$ cat src/rtl/microwave_pkg.sv
// Shared constants for the microwave cook-time controller: state encodings,
// BCD digit limits and the quick-start increment.
package microwave_pkg;

  localparam int unsigned STATE_W = 2;
  localparam int unsigned BCD_W   = 4;

  localparam logic [STATE_W-1:0] IDLE    = 2'd0;
  localparam logic [STATE_W-1:0] COOKING = 2'd1;
  localparam logic [STATE_W-1:0] PAUSED  = 2'd2;
  localparam logic [STATE_W-1:0] DONE    = 2'd3;

  localparam int unsigned SEC_TENS_MAX = 5;
  localparam int unsigned MIN_MAX      = 9;
  localparam int unsigned ADD_SECONDS  = 30;

  typedef struct packed {
    logic [BCD_W-1:0] minutes;
    logic [BCD_W-1:0] tens;
    logic [BCD_W-1:0] ones;
  } bcd_time_t;

endpackage

$ cat src/rtl/bcd_time_counter.sv
// M:SS BCD time register with keypad shift-in, clear, 1 s decrement with
// borrow and a saturating add of ADD_SECONDS. Operation priority: clear > dec > add > shift.
module bcd_time_counter
  import microwave_pkg::*;
(
  input  logic             clk,
  input  logic             reset,
  input  logic             clear,
  input  logic             shift,
  input  logic [BCD_W-1:0] digit,
  input  logic             dec,
  input  logic             add,
  output logic [BCD_W-1:0] seconds_ones,
  output logic [BCD_W-1:0] seconds_tens,
  output logic [BCD_W-1:0] minutes,
  output logic             zero_c,
  output logic             last_sec_c
);

  localparam int unsigned ADD_ONES = ADD_SECONDS % 10;
  localparam int unsigned ADD_TENS = ADD_SECONDS / 10;

  bcd_time_t  time_q, time_d, dec_t, add_t;
  logic [4:0] ones_sum, tens_sum, min_sum;
  logic       ones_cy, tens_cy;

  // One-second decrement with borrow across units, tens and minutes
  always_comb begin
    dec_t = time_q;
    if (time_q.ones != 4'd0) begin
      dec_t.ones = time_q.ones - 4'd1;
    end else begin
      dec_t.ones = 4'd9;
      if (time_q.tens != 4'd0) begin
        dec_t.tens = time_q.tens - 4'd1;
      end else begin
        dec_t.tens    = 4'(SEC_TENS_MAX);
        dec_t.minutes = time_q.minutes - 4'd1;
      end
    end
  end

  // Add ADD_SECONDS with BCD carry, clamping to the largest displayable time
  always_comb begin
    ones_sum      = 5'(time_q.ones) + 5'(ADD_ONES);
    ones_cy       = (ones_sum > 5'd9);
    tens_sum      = 5'(time_q.tens) + 5'(ADD_TENS) + 5'(ones_cy);
    tens_cy       = (tens_sum > 5'(SEC_TENS_MAX));
    min_sum       = 5'(time_q.minutes) + 5'(tens_cy);
    add_t.ones    = ones_cy ? 4'(ones_sum - 5'd10) : ones_sum[3:0];
    add_t.tens    = tens_cy ? 4'(tens_sum - 5'(SEC_TENS_MAX + 1)) : tens_sum[3:0];
    add_t.minutes = min_sum[3:0];
    if (min_sum > 5'(MIN_MAX)) begin
      add_t.minutes = 4'(MIN_MAX);
      add_t.tens    = 4'(SEC_TENS_MAX);
      add_t.ones    = 4'd9;
    end
  end

  always_comb begin
    time_d = time_q;
    if (clear) begin
      time_d = '0;
    end else if (dec) begin
      time_d = dec_t;
    end else if (add) begin
      time_d = add_t;
    end else if (shift && (digit <= 4'd9) && (time_q.ones <= 4'(SEC_TENS_MAX))) begin
      time_d.minutes = time_q.tens;
      time_d.tens    = time_q.ones;
      time_d.ones    = digit;
    end
  end

  always_ff @(posedge clk) begin
    if (reset) begin
      time_q <= '0;
    end else begin
      time_q <= time_d;
    end
  end

  assign seconds_ones = time_q.ones;
  assign seconds_tens = time_q.tens;
  assign minutes      = time_q.minutes;
  assign zero_c       = (time_q == '0);
  assign last_sec_c   = (time_q.minutes == 4'd0) && (time_q.tens == 4'd0) && (time_q.ones == 4'd1);

endmodule

$ cat src/rtl/microwave_timer_ctrl.sv
// Microwave cook-time controller: oven FSM, 1 s prescaler and registered output decode.
// Define QUICK_START_EN to enable the 0:30 quick start and +30 s while cooking.
module microwave_timer_ctrl
  import microwave_pkg::*;
#(
  parameter int unsigned TICKS_PER_SEC = 100
) (
  input  logic               clk,
  input  logic               reset,
  input  logic               digit_valid,
  input  logic [BCD_W-1:0]   digit,
  input  logic               start,
  input  logic               stop_clear,
  input  logic               door_closed,
  output logic [BCD_W-1:0]   seconds_ones,
  output logic [BCD_W-1:0]   seconds_tens,
  output logic [BCD_W-1:0]   minutes,
  output logic               mag_on,
  output logic               lamp_on,
  output logic               done_beep,
  output logic [STATE_W-1:0] state
);

  localparam int unsigned          PRESC_W    = (TICKS_PER_SEC > 1) ? $clog2(TICKS_PER_SEC) : 1;
  localparam logic [PRESC_W-1:0]   PRESC_LAST = PRESC_W'(TICKS_PER_SEC - 1);

  logic [STATE_W-1:0] state_q, state_d;
  logic [PRESC_W-1:0] presc_q, presc_d;
  logic               mag_q, lamp_q, beep_q;
  logic               cnt_clear, cnt_shift, cnt_dec, cnt_add;
  logic               zero_c, last_sec_c, tick_c;

  bcd_time_counter u_time (
    .clk          (clk),
    .reset        (reset),
    .clear        (cnt_clear),
    .shift        (cnt_shift),
    .digit        (digit),
    .dec          (cnt_dec),
    .add          (cnt_add),
    .seconds_ones (seconds_ones),
    .seconds_tens (seconds_tens),
    .minutes      (minutes),
    .zero_c       (zero_c),
    .last_sec_c   (last_sec_c)
  );

  assign tick_c = (presc_q == PRESC_LAST);

  // Next state and counter control; prescaler is zero whenever not cooking
  always_comb begin
    state_d   = state_q;
    presc_d   = '0;
    cnt_clear = 1'b0;
    cnt_shift = 1'b0;
    cnt_dec   = 1'b0;
    cnt_add   = 1'b0;
    case (state_q)
      IDLE: begin
        if (stop_clear) begin
          cnt_clear = 1'b1;
        end else if (start && door_closed && !zero_c) begin
          state_d = COOKING;
`ifdef QUICK_START_EN
        end else if (start && door_closed) begin
          cnt_add = 1'b1;
          state_d = COOKING;
`endif
        end else if (digit_valid) begin
          cnt_shift = 1'b1;
        end
      end
      COOKING: begin
        if (stop_clear || !door_closed) begin
          state_d = PAUSED;
`ifdef QUICK_START_EN
        end else if (start) begin
          cnt_add = 1'b1;
          presc_d = presc_q;
`endif
        end else if (tick_c) begin
          cnt_dec = 1'b1;
          if (last_sec_c) begin
            state_d = DONE;
          end
        end else begin
          presc_d = presc_q + PRESC_W'(1);
        end
      end
      PAUSED: begin
        if (stop_clear) begin
          cnt_clear = 1'b1;
          state_d   = IDLE;
        end else if (start && door_closed) begin
          state_d = COOKING;
        end
      end
      default: begin
        if (stop_clear || !door_closed) begin
          state_d = IDLE;
        end
      end
    endcase
  end

  always_ff @(posedge clk) begin
    if (reset) begin
      state_q <= IDLE;
      presc_q <= '0;
      mag_q   <= 1'b0;
      lamp_q  <= 1'b0;
      beep_q  <= 1'b0;
    end else begin
      state_q <= state_d;
      presc_q <= presc_d;
      mag_q   <= (state_d == COOKING);
      lamp_q  <= (state_d == COOKING) || (state_d == PAUSED) || !door_closed;
      beep_q  <= (state_d == DONE);
    end
  end

  assign state     = state_q;
  assign mag_on    = mag_q;
  assign lamp_on   = lamp_q;
  assign done_beep = beep_q;

endmodule
$ cat config.mk
export PLATFORM = ihp-sg13g2
export DESIGN_NAME = microwave_timer_ctrl
export DESIGN_NICKNAME = d
export VERILOG_FILES = /design/src/rtl/microwave_pkg.sv /design/src/rtl/bcd_time_counter.sv /design/src/rtl/microwave_timer_ctrl.sv
export SDC_FILE = /design/constraint.sdc
export NUM_CORES = 1
export LEC_CHECK = 0
export ABC_AREA = 1
export BUFFER_PORTS_ARGS = -buffer_cell sg13g2_buf_2
export CORE_MARGIN = 25
export CORE_UTILIZATION = 51
export DETAILED_ROUTE_END_ITERATION = 16
export PLACE_DENSITY = 0.84
export SLEW_MARGIN = 20
export SYNTH_ARGS = -nofsm -noshare
export SYNTH_HDL_FRONTEND = slang
export SYNTH_SLANG_ARGS = --single-unit
$ cat constraint.sdc
create_clock -name clk -period 1.36 [get_ports clk]
set_clock_uncertainty 0.2 [all_clocks]
set_input_delay 0.068 -clock clk [delete_from_list [all_inputs] [get_ports clk]]
set_output_delay 0.068 -clock clk [all_outputs]
set_load 0.005 [all_outputs]
==> results.cfg, run 1 <==
[pwr]
leakagePower_nw = 92.6
seq_power_share = 0.696
intPower_mw = 1.18
switchingPower_uw = 224
powerDensity_nw_per_um2 = 386
pwr-share-clk = 0.196
ir_worst_vdd_mv = 4.70
sw_frac_of_total = 0.160
p_comb_frac = 0.108

[setup_path]
critPathMaxFanout = 5
crit_slowest_cell = dfrbpq_1
worstPathArrival_ns = 1.25
critical-path-max-stage-delay_ns = 0.18
crit_family = simple AND/OR/NAND/NOR gates
r2r_setup_slack_ns = -0.02
cp.buffers_inverters = 3
crit_type = register to register
crit_required_ns = 1.23
regToRegStartpoint = presc_q[3]
start_kind = register
cp_common_cell = nand2_2
startpoint = presc_q[3]
crit_path_cell_trace = inv_1 > nand3_1 > nor3_2 > nand2_2 > nor2_2 > inv_2 > nand2_2 > buf_1 > nand2_2 > a21oi_2
endpoint_kind = register

[route]
first_iter_violations = 121
vias = 1533
wl_um = 5670
drc = 0
ant_nets = 0
firstDrtPassIters = 4
via_per_inst = 5.08
avgRoutedWirePerCell_um = 18.8

[outcome]
status = finished with violations
violations = setup timing

[floorplan]
die_y_um = 121
pin_count = 27
die_w_um = 121
nWellTaps = 0
dieArea_um2 = 14800
core_area_um2 = 4800
start_util = 0.542
rows = 18

[synthesis]
synth_cells = 197
ys_types = 24
yosysWarnings = 1
syn_avg_cell_area_um2 = 13.2
syn_area_um2 = 2600
ys_seq_area_frac = 0.452
yosys_register_bits = 24

[cts]
htree_levels = 2
clk_pin_slew_ns = 0.04
clk_latency_ns = 0.19
cts_tree = built
root_buffer = buf_4
cts_buffer_depth = 2
numClockSinks = 24
cts_buffers = 5

[timing]
period_minus_slack_ns = 1.38
slew_headroom = 0.896
fmax_mhz = 724
grt_setup_unrepaired = true
worstMarginPinSlew_ns = 0.261
setup_viol = 4
postLayoutSetupSlackWorst_ns = -0.0204
setup-tns-final_ns = -0.0418
fanout_violations = 0
slew_violations = 0
hold_violations = 0
finalCritPeriodShare = 1.02

[grt]
grt_pass1_wl_um = 8850
first_global_vias = 1466
grt_max_degree = 8
grt_overflow = 0
antenna_found_initial = 0
grt_util_all_layers = 0.0557

[place]
dp_hpwl_um = 4260
gp_congestion = 0.497
port_buffers = 26

[final_layout]
insertedDiodeCount = 0
final_util = 0.754
areaGrowthSynthToFinish_pct = 39.1
drive_above_1_share = 0.258
final_common_cell = buf_1
final_cell_mix = buf_1 (41), buf_2 (31), nand2_1 (26)
final_nets = 314

[flow_run]
max-cap-violations = 0

[min_path]
hp-start = stop_clear
hold_class = input pin to register
-- state kept, by name, summed over array words and instances, names as in the netlist --
register	count
u_time.minutes	4
mag_on	1
state	2
presc_q	7
done_beep	1
u_time.seconds_ones	4
lamp_on	1
u_time.seconds_tens	4
-- Yosys cell counts --
cell type  instances  share of area
a21oi_1           15          0.052
a22oi_1            1         0.0042
buf_1              1         0.0028
buf_2              1         0.0035
dfrbpq_1          24           0.45
inv_1             25          0.052
inv_2              2         0.0056
nand2_1           34          0.095
nand2_2            7          0.029
nand2b_1           5          0.017
nand3_1            8          0.028
nand3b_1           1         0.0049
nand4_1            5          0.021
nor2_1            28          0.078
nor2_2             4          0.017
nor2b_1           10          0.035
nor2b_2            1         0.0049
nor3_1            10          0.035
nor3_2             1         0.0063
nor4_1             1         0.0042
o21ai_1            8          0.028
tiehi              1         0.0028
xnor2_1            3          0.017
xor2_1             1         0.0056
-- tightest hold or removal path: cells and delay by family --
kind,cells,cell delay (ns)
simple gates,3,0.18
buf+inv,1,0.07
compound gates,1,0.06
-- cell families (layout without fill, tap and decap cells) --
logic type / Yosys count / count (layout) / share of synthesized area
compound gates: 24 / 24 / 0.0843
xor+xnor: 4 / 4 / 0.0223
buf+inv: 29 / 111 / 0.0641
flops: 24 / 24 / 0.452
other cells: 1 / 24 / 0.00279
simple gates: 115 / 115 / 0.375
-- power groups by stage --
stage	Combinational (mW)	Clock, mW	Sequential (mW)
after floorplan	0.0708	0	0.987
after global placement	0.114	0	0.985
after detailed placement	0.116	0	0.985
after CTS	0.136	0.287	0.973
after global routing	0.167	0.317	0.973
final	0.151	0.274	0.974
-- stage by stage --
stage / instances / total power, mW / setup slack (ns) / instance area, um2 / hold WS (ns)
floorplan: 220 / 1.06 / 0.0249 / 2770 / -0.0706
global placement: 277 / 1.10 / 0.00935 / 3230 / 0.0212
detailed placement: 277 / 1.10 / -0.0246 / 3230 / 0.0205
CTS: 294 / 1.40 / -0.00445 / 3470 / 0.00536
global route: 302 / 1.46 / -0.147 / 3620 / 0.0327
finish: 302 / 1.40 / -0.0204 / 3620 / 0.0311
-- metal layers --
layer,vias up,GRT usage,wire [um]
Metal5,-,0,35
Metal4,3,0.000654,329
Metal3,60,0.0666,1920
Metal2,634,0.168,3380
Metal1,836,-,-
-- layout make-up --
class | instances | area [um2]
tie cells | 24 | 174
repair buffers | 79 | 691
inverters | 27 | 165
clock buffers | 5 | 72.6
flip-flops and latches | 24 | 1180
multi-input cells | 143 | 1340
fillers | 233 | 1180
-- path summary, 6_finish.rpt --
kind | endpoint | cells after the start
setup reg to reg | u_time.seconds_tens[2] | 10
hold reg to reg | presc_q[1] | 2
setup / recovery | u_time.seconds_tens[2] | 10
hold / removal | state[1] | 5
-- what timing repair did --
item | in CTS | in global routing
hold endpoints to repair | 14 | 0
setup endpoints to repair | 7 | 19
hold buffers | 6 | 0
pin swaps | 2 | 13
setup buffers | 6 | 10
gates resized for setup | 8 | 25
(Power assumes the default switching activity.)
==> run 2: changes to the inputs <==
--- a/config.mk
+++ b/config.mk
@@ -11,6 +11,7 @@
 export CORE_UTILIZATION = 51
 export DETAILED_ROUTE_END_ITERATION = 16
 export PLACE_DENSITY = 0.84
+export SETUP_SLACK_MARGIN = 0.4
 export SLEW_MARGIN = 20
 export SYNTH_ARGS = -nofsm -noshare
 export SYNTH_HDL_FRONTEND = slang
==> run 2 against run 1 <==
Against the previous run: the run ends with hold timing, setup timing unresolved; register-to-register slack got worse by 0.02 ns; sequential power about the same; critical endpoint is now u_time.minutes[3]; highest routed layer is now Metal4; largest cell class unchanged; cell area up 1.9%; global-route usage down 0.12 points; power up 3.1%.
==> results.cfg, run 2 (synthesized netlist as in run 1, its figures left out) <==
[floorplan]
nWellTaps = 0
die_w_um = 121
pin_count = 27
core_area_um2 = 4800
start_util = 0.542
die_y_um = 121
dieArea_um2 = 14800
rows = 18

[cts]
root_buffer = buf_4
cts_hold_buf = 6
numClockSinks = 24
clk_pin_slew_ns = 0.05
cts_buffer_depth = 2
cts_tree = built
htree_levels = 2
cts_buffers = 5
clk_latency_ns = 0.20

[route]
ant_nets = 0
wl_um = 5730
via_per_inst = 5.02
vias = 1502
avgRoutedWirePerCell_um = 19.2
drc = 0
first_iter_violations = 76
firstDrtPassIters = 4

[pwr]
switchingPower_uw = 246
leakagePower_nw = 90.2
ir_worst_vdd_mv = 6.79
powerDensity_nw_per_um2 = 391
finalPower_mw = 1.44
seq_power_share = 0.674
intPower_mw = 1.20
sw_frac_of_total = 0.171
p_comb_frac = 0.101
pwr-share-clk = 0.225

[grt]
use_metal4 = 0.00196
use_metal3 = 0.0863
grt_util_all_layers = 0.0545
first_global_vias = 1519
grt_max_degree = 8
antenna_found_initial = 0
gr-usage-metal2 = 0.135
grt_overflow = 0
grt_pass1_wl_um = 8750
gr-max-usage-layer = Metal2

[final_layout]
final_cells = 299
n_fill_cell = 231
regMostFlops = presc_q
final_area_um2 = 3690
largest_reg_flops = 7
drive_above_1_share = 0.308
final_cell_mix = buf_1 (33), buf_2 (33), nand2_1 (26)
final_nets = 308
insertedDiodeCount = 0
areaGrowthSynthToFinish_pct = 41.7

[timing]
slew_headroom = 0.917
fmax_mhz = 713
fanout_violations = 0
finalCritPeriodShare = 1.03
hold_ws_ns = -0.0105
slew_violations = 0
period_minus_slack_ns = 1.40
hold_violations = 4
setup-tns-final_ns = -0.159
grt_setup_unrepaired = true
postLayoutSetupSlackWorst_ns = -0.0427
worstMarginPinSlew_ns = 0.209
setup_viol = 7

[setup_path]
crit_type = register to register
crit_required_ns = 1.23
endpoint_kind = register
start_kind = register
worstPathArrival_ns = 1.28
critPathMaxFanout = 4

[min_path]
hold_class = input pin to register

[place]
dp_hpwl_um = 4100
port_buffers = 26
gp_congestion = 0.528
placement.setup.worst_slack_ns = -0.0364
place_area_um2 = 3250
post-place-cells = 274

[outcome]
status = finished with violations
violations = hold timing, setup timing

[flow_run]
max-cap-violations = 0
## run 2: area by class of cell
class | instances | area (um2) | share of cell area
clock buffers | 8 | 94.3 | 0.0256
inverters | 27 | 160 | 0.0433
multi-input cells | 143 | 1380 | 0.374
flip-flops and latches | 24 | 1190 | 0.322
tie cells | 24 | 174 | 0.0472
repair buffers | 73 | 691 | 0.187
## run 2: through the flow
step / util / hold slack (ns)
3_3_place_gp: 0.677 / 0.0331
6_report: 0.768 / -0.0105
2_1_floorplan: - / -0.0706
3_5_place_dp: 0.677 / 0.0273
5_1_grt: 0.768 / -0.00165
4_1_cts: 0.740 / -0.0241
## run 2: per-layer routing
metal	part of all wire	vias up	wire (um)
Metal3	0.43	37	2490
Metal1	-	829	-
Metal5	0	-	0
Metal4	0.036	0	206
Metal2	0.53	636	3040
## run 2: power groups by stage
stage                     registers [mW]  logic, mW  clock network [mW]
final                              0.973      0.146               0.324
after global routing               0.972      0.162               0.363
after CTS                          0.972      0.135               0.328
after detailed placement           0.985      0.119                   0
after global placement             0.985      0.116                   0
after floorplan                    0.988     0.0726                   0
## run 2: path summary, 6_finish.rpt
check,start,cells past startpoint,slack (ns),endpoint
min reg2reg,presc_q[0],1,0.07,presc_q[0]
min,reset,5,-0.01,u_time.minutes[2]
max reg2reg,u_time.seconds_tens[1],11,-0.04,u_time.minutes[3]
max,u_time.seconds_tens[1],11,-0.04,u_time.minutes[3]
## run 2: worst max-delay path, stage by stage, from the launching register on
cell and delay [ns]:
dfrbpq_2 0.19, nor2_2 0.07, nand3_1 0.14, nor2_2 0.12
nand2_2 0.07, nand2_2 0.04, nand2_2 0.05, nand2_2 0.06
nand3_1 0.09, buf_4 0.11, nand2_1 0.03, nor2b_1 0.10
## run 2: what timing repair did
| item | CTS | global route |
|---|---|---|
| setup buffers | 7 | 4 |
| endpoints found under the hold margin | 9 | 1 |
| gates resized for setup | 12 | 21 |
| setup endpoints to repair | 24 | 24 |
| pin swaps | 14 | 9 |
==> run 3: changes to the inputs <==
--- a/config.mk
+++ b/config.mk
@@ -8,9 +8,10 @@
 export ABC_AREA = 1
 export BUFFER_PORTS_ARGS = -buffer_cell sg13g2_buf_2
 export CORE_MARGIN = 25
-export CORE_UTILIZATION = 51
+export CORE_UTILIZATION = 52
+export CTS_BUF_LIST = sg13g2_buf_8
 export DETAILED_ROUTE_END_ITERATION = 16
-export PLACE_DENSITY = 0.84
+export PLACE_DENSITY = 0.86
 export SETUP_SLACK_MARGIN = 0.4
 export SLEW_MARGIN = 20
 export SYNTH_ARGS = -nofsm -noshare
==> run 3 against run 2 <==
Against the previous run: the run ends with setup timing unresolved; cell count rose by 3.0%; largest cell class unchanged; critical endpoint is now u_time.minutes[2]; count of clock-buffer cells in the layout fell by 3; worst hold slack improved by 0.017 ns; power rose by 11%; critical path type unchanged; wire length rose by 19%; die area fell by 1.1%.
==> results.cfg, run 3 (synthesized netlist as in run 1, its figures left out) <==
[timing]
setup-tns-final_ns = -1.17
slew_violations = 0
slew_headroom = 0.923
fanout_violations = 0
fmax_mhz = 677
finalCritPeriodShare = 1.09
hold_ws_ns = 0.00664
grt_setup_unrepaired = true
worstMarginPinSlew_ns = 0.193
period_minus_slack_ns = 1.48
setup_viol = 15
hold_violations = 0
postLayoutSetupSlackWorst_ns = -0.118

[outcome]
violations = setup timing
status = finished with violations

[route]
first_iter_violations = 117
via_per_inst = 5.51
vias = 1696
firstDrtPassIters = 4
ant_nets = 0
drc = 0
wl_um = 6810
avgRoutedWirePerCell_um = 22.1

[setup_path]
crit_type = register to register
cp_common_cell = nand2_2
crit_path_cell_trace = nor2_2 > nand3_1 > nor2_2 > nand2_2 > nand2_2 > nand2_2 > nand2_2 > nand3_1 > nand2_1 > nor2b_1
endpoint_kind = register
crit_slowest_cell = dfrbpq_2
critPathMaxFanout = 4
crit_required_ns = 1.18
start_kind = register
worstPathArrival_ns = 1.29
critical-path-max-stage-delay_ns = 0.19

[cts]
numClockSinks = 24
cts_tree = built
root_buffer = buf_8
cts_buffers = 5
clk_latency_ns = 0.14
cts_buffer_depth = 2
clk_pin_slew_ns = 0.03
htree_levels = 2

[pwr]
switchingPower_uw = 277
intPower_mw = 1.32
sw_frac_of_total = 0.173
leakagePower_nw = 89.5
pwr-share-clk = 0.287
seq_power_share = 0.611
ir_worst_vdd_mv = 4.21
powerDensity_nw_per_um2 = 422
p_comb_frac = 0.102

[grt]
antenna_found_initial = 0
grt_util_all_layers = 0.0598
grt_overflow = 0
grt_max_degree = 8
first_global_vias = 1552
grt_pass1_wl_um = 9590

[floorplan]
die_w_um = 121
pin_count = 27
core_area_um2 = 4770
nWellTaps = 0
start_util = 0.546
rows = 18
die_y_um = 121
dieArea_um2 = 14600

[final_layout]
drive_above_1_share = 0.315
final_common_cell = buf_1
final_cell_mix = buf_1 (47), buf_2 (29), inv_1 (24), tiehi (24), nand2_1 (23)
regMostFlops = presc_q
areaGrowthSynthToFinish_pct = 45.6
final_util = 0.795
insertedDiodeCount = 0
final_nets = 317
final_cells = 308
largest_reg_flops = 7

[place]
placement.setup.worst_slack_ns = -0.00284
dp_hpwl_um = 4210
gp_congestion = 0.501
post-place-cells = 278
port_buffers = 26

[flow_run]
max-cap-violations = 0

[min_path]
hold_class = input pin to register
[run 3: path summary, 6_finish.rpt]
kind / startpoint / to / slack, ns / cells after the start
worst max-delay path: u_time.seconds_tens[0] / u_time.minutes[2] / -0.12 / 10
worst min-delay path: digit[2] / u_time.seconds_ones[2] / 0.007 / 5
worst max register to register: u_time.seconds_tens[0] / u_time.minutes[2] / -0.12 / 10
worst min register to register: presc_q[0] / presc_q[0] / 0.09 / 1
[run 3: what timing repair did]
item                                   in CTS  in global routing
endpoints found under the hold margin       3                  0
hold buffers                                2                  0
setup buffers                              12                  8
resized for setup                          17                 24
setup endpoints to repair                  24                 24
pin swaps                                   9                 10
[run 3: power by group through the flow]
stage	Combinational, mW	Sequential [mW]	Clock (mW)
5_1_grt	0.178	0.977	0.498
2_1_floorplan	0.0726	0.988	0
4_1_cts	0.141	0.976	0.466
3_5_place_dp	0.123	0.985	0
6_report	0.162	0.977	0.459
3_3_place_gp	0.120	0.985	0
[run 3: stage by stage]
stage	instance area (um2)	total power, mW
global placement	3280	1.10
floorplan	2810	1.06
CTS	3620	1.58
finish	3790	1.60
detailed placement	3280	1.11
global route	3790	1.65
[run 3: cell type report]
type,instances,area [um2]
Timing Repair Buffer,82,713
Fill cell,184,976
Multi-Input combinational cell,143,1430
Sequential cell,24,1180
Clock inverter,3,16.3
Clock buffer,5,118
Inverter,27,161
Tie cell,24,174
[run 3: layer usage]
layer / part of all wire / track usage / vias to the layer above / routed length, um
Metal1: - / - / 844 / -
Metal2: 0.52 / 0.157 / 759 / 3540
Metal3: 0.40 / 0.0887 / 93 / 2710
Metal4: 0.083 / 0.00230 / 0 / 562
Metal5: 0 / 0 / - / 0
[run 3: worst max-delay path: cells and delay by family (launching register included)]
family	cells	cell delay [ns]
simple gates	10	0.96
flops	1	0.19
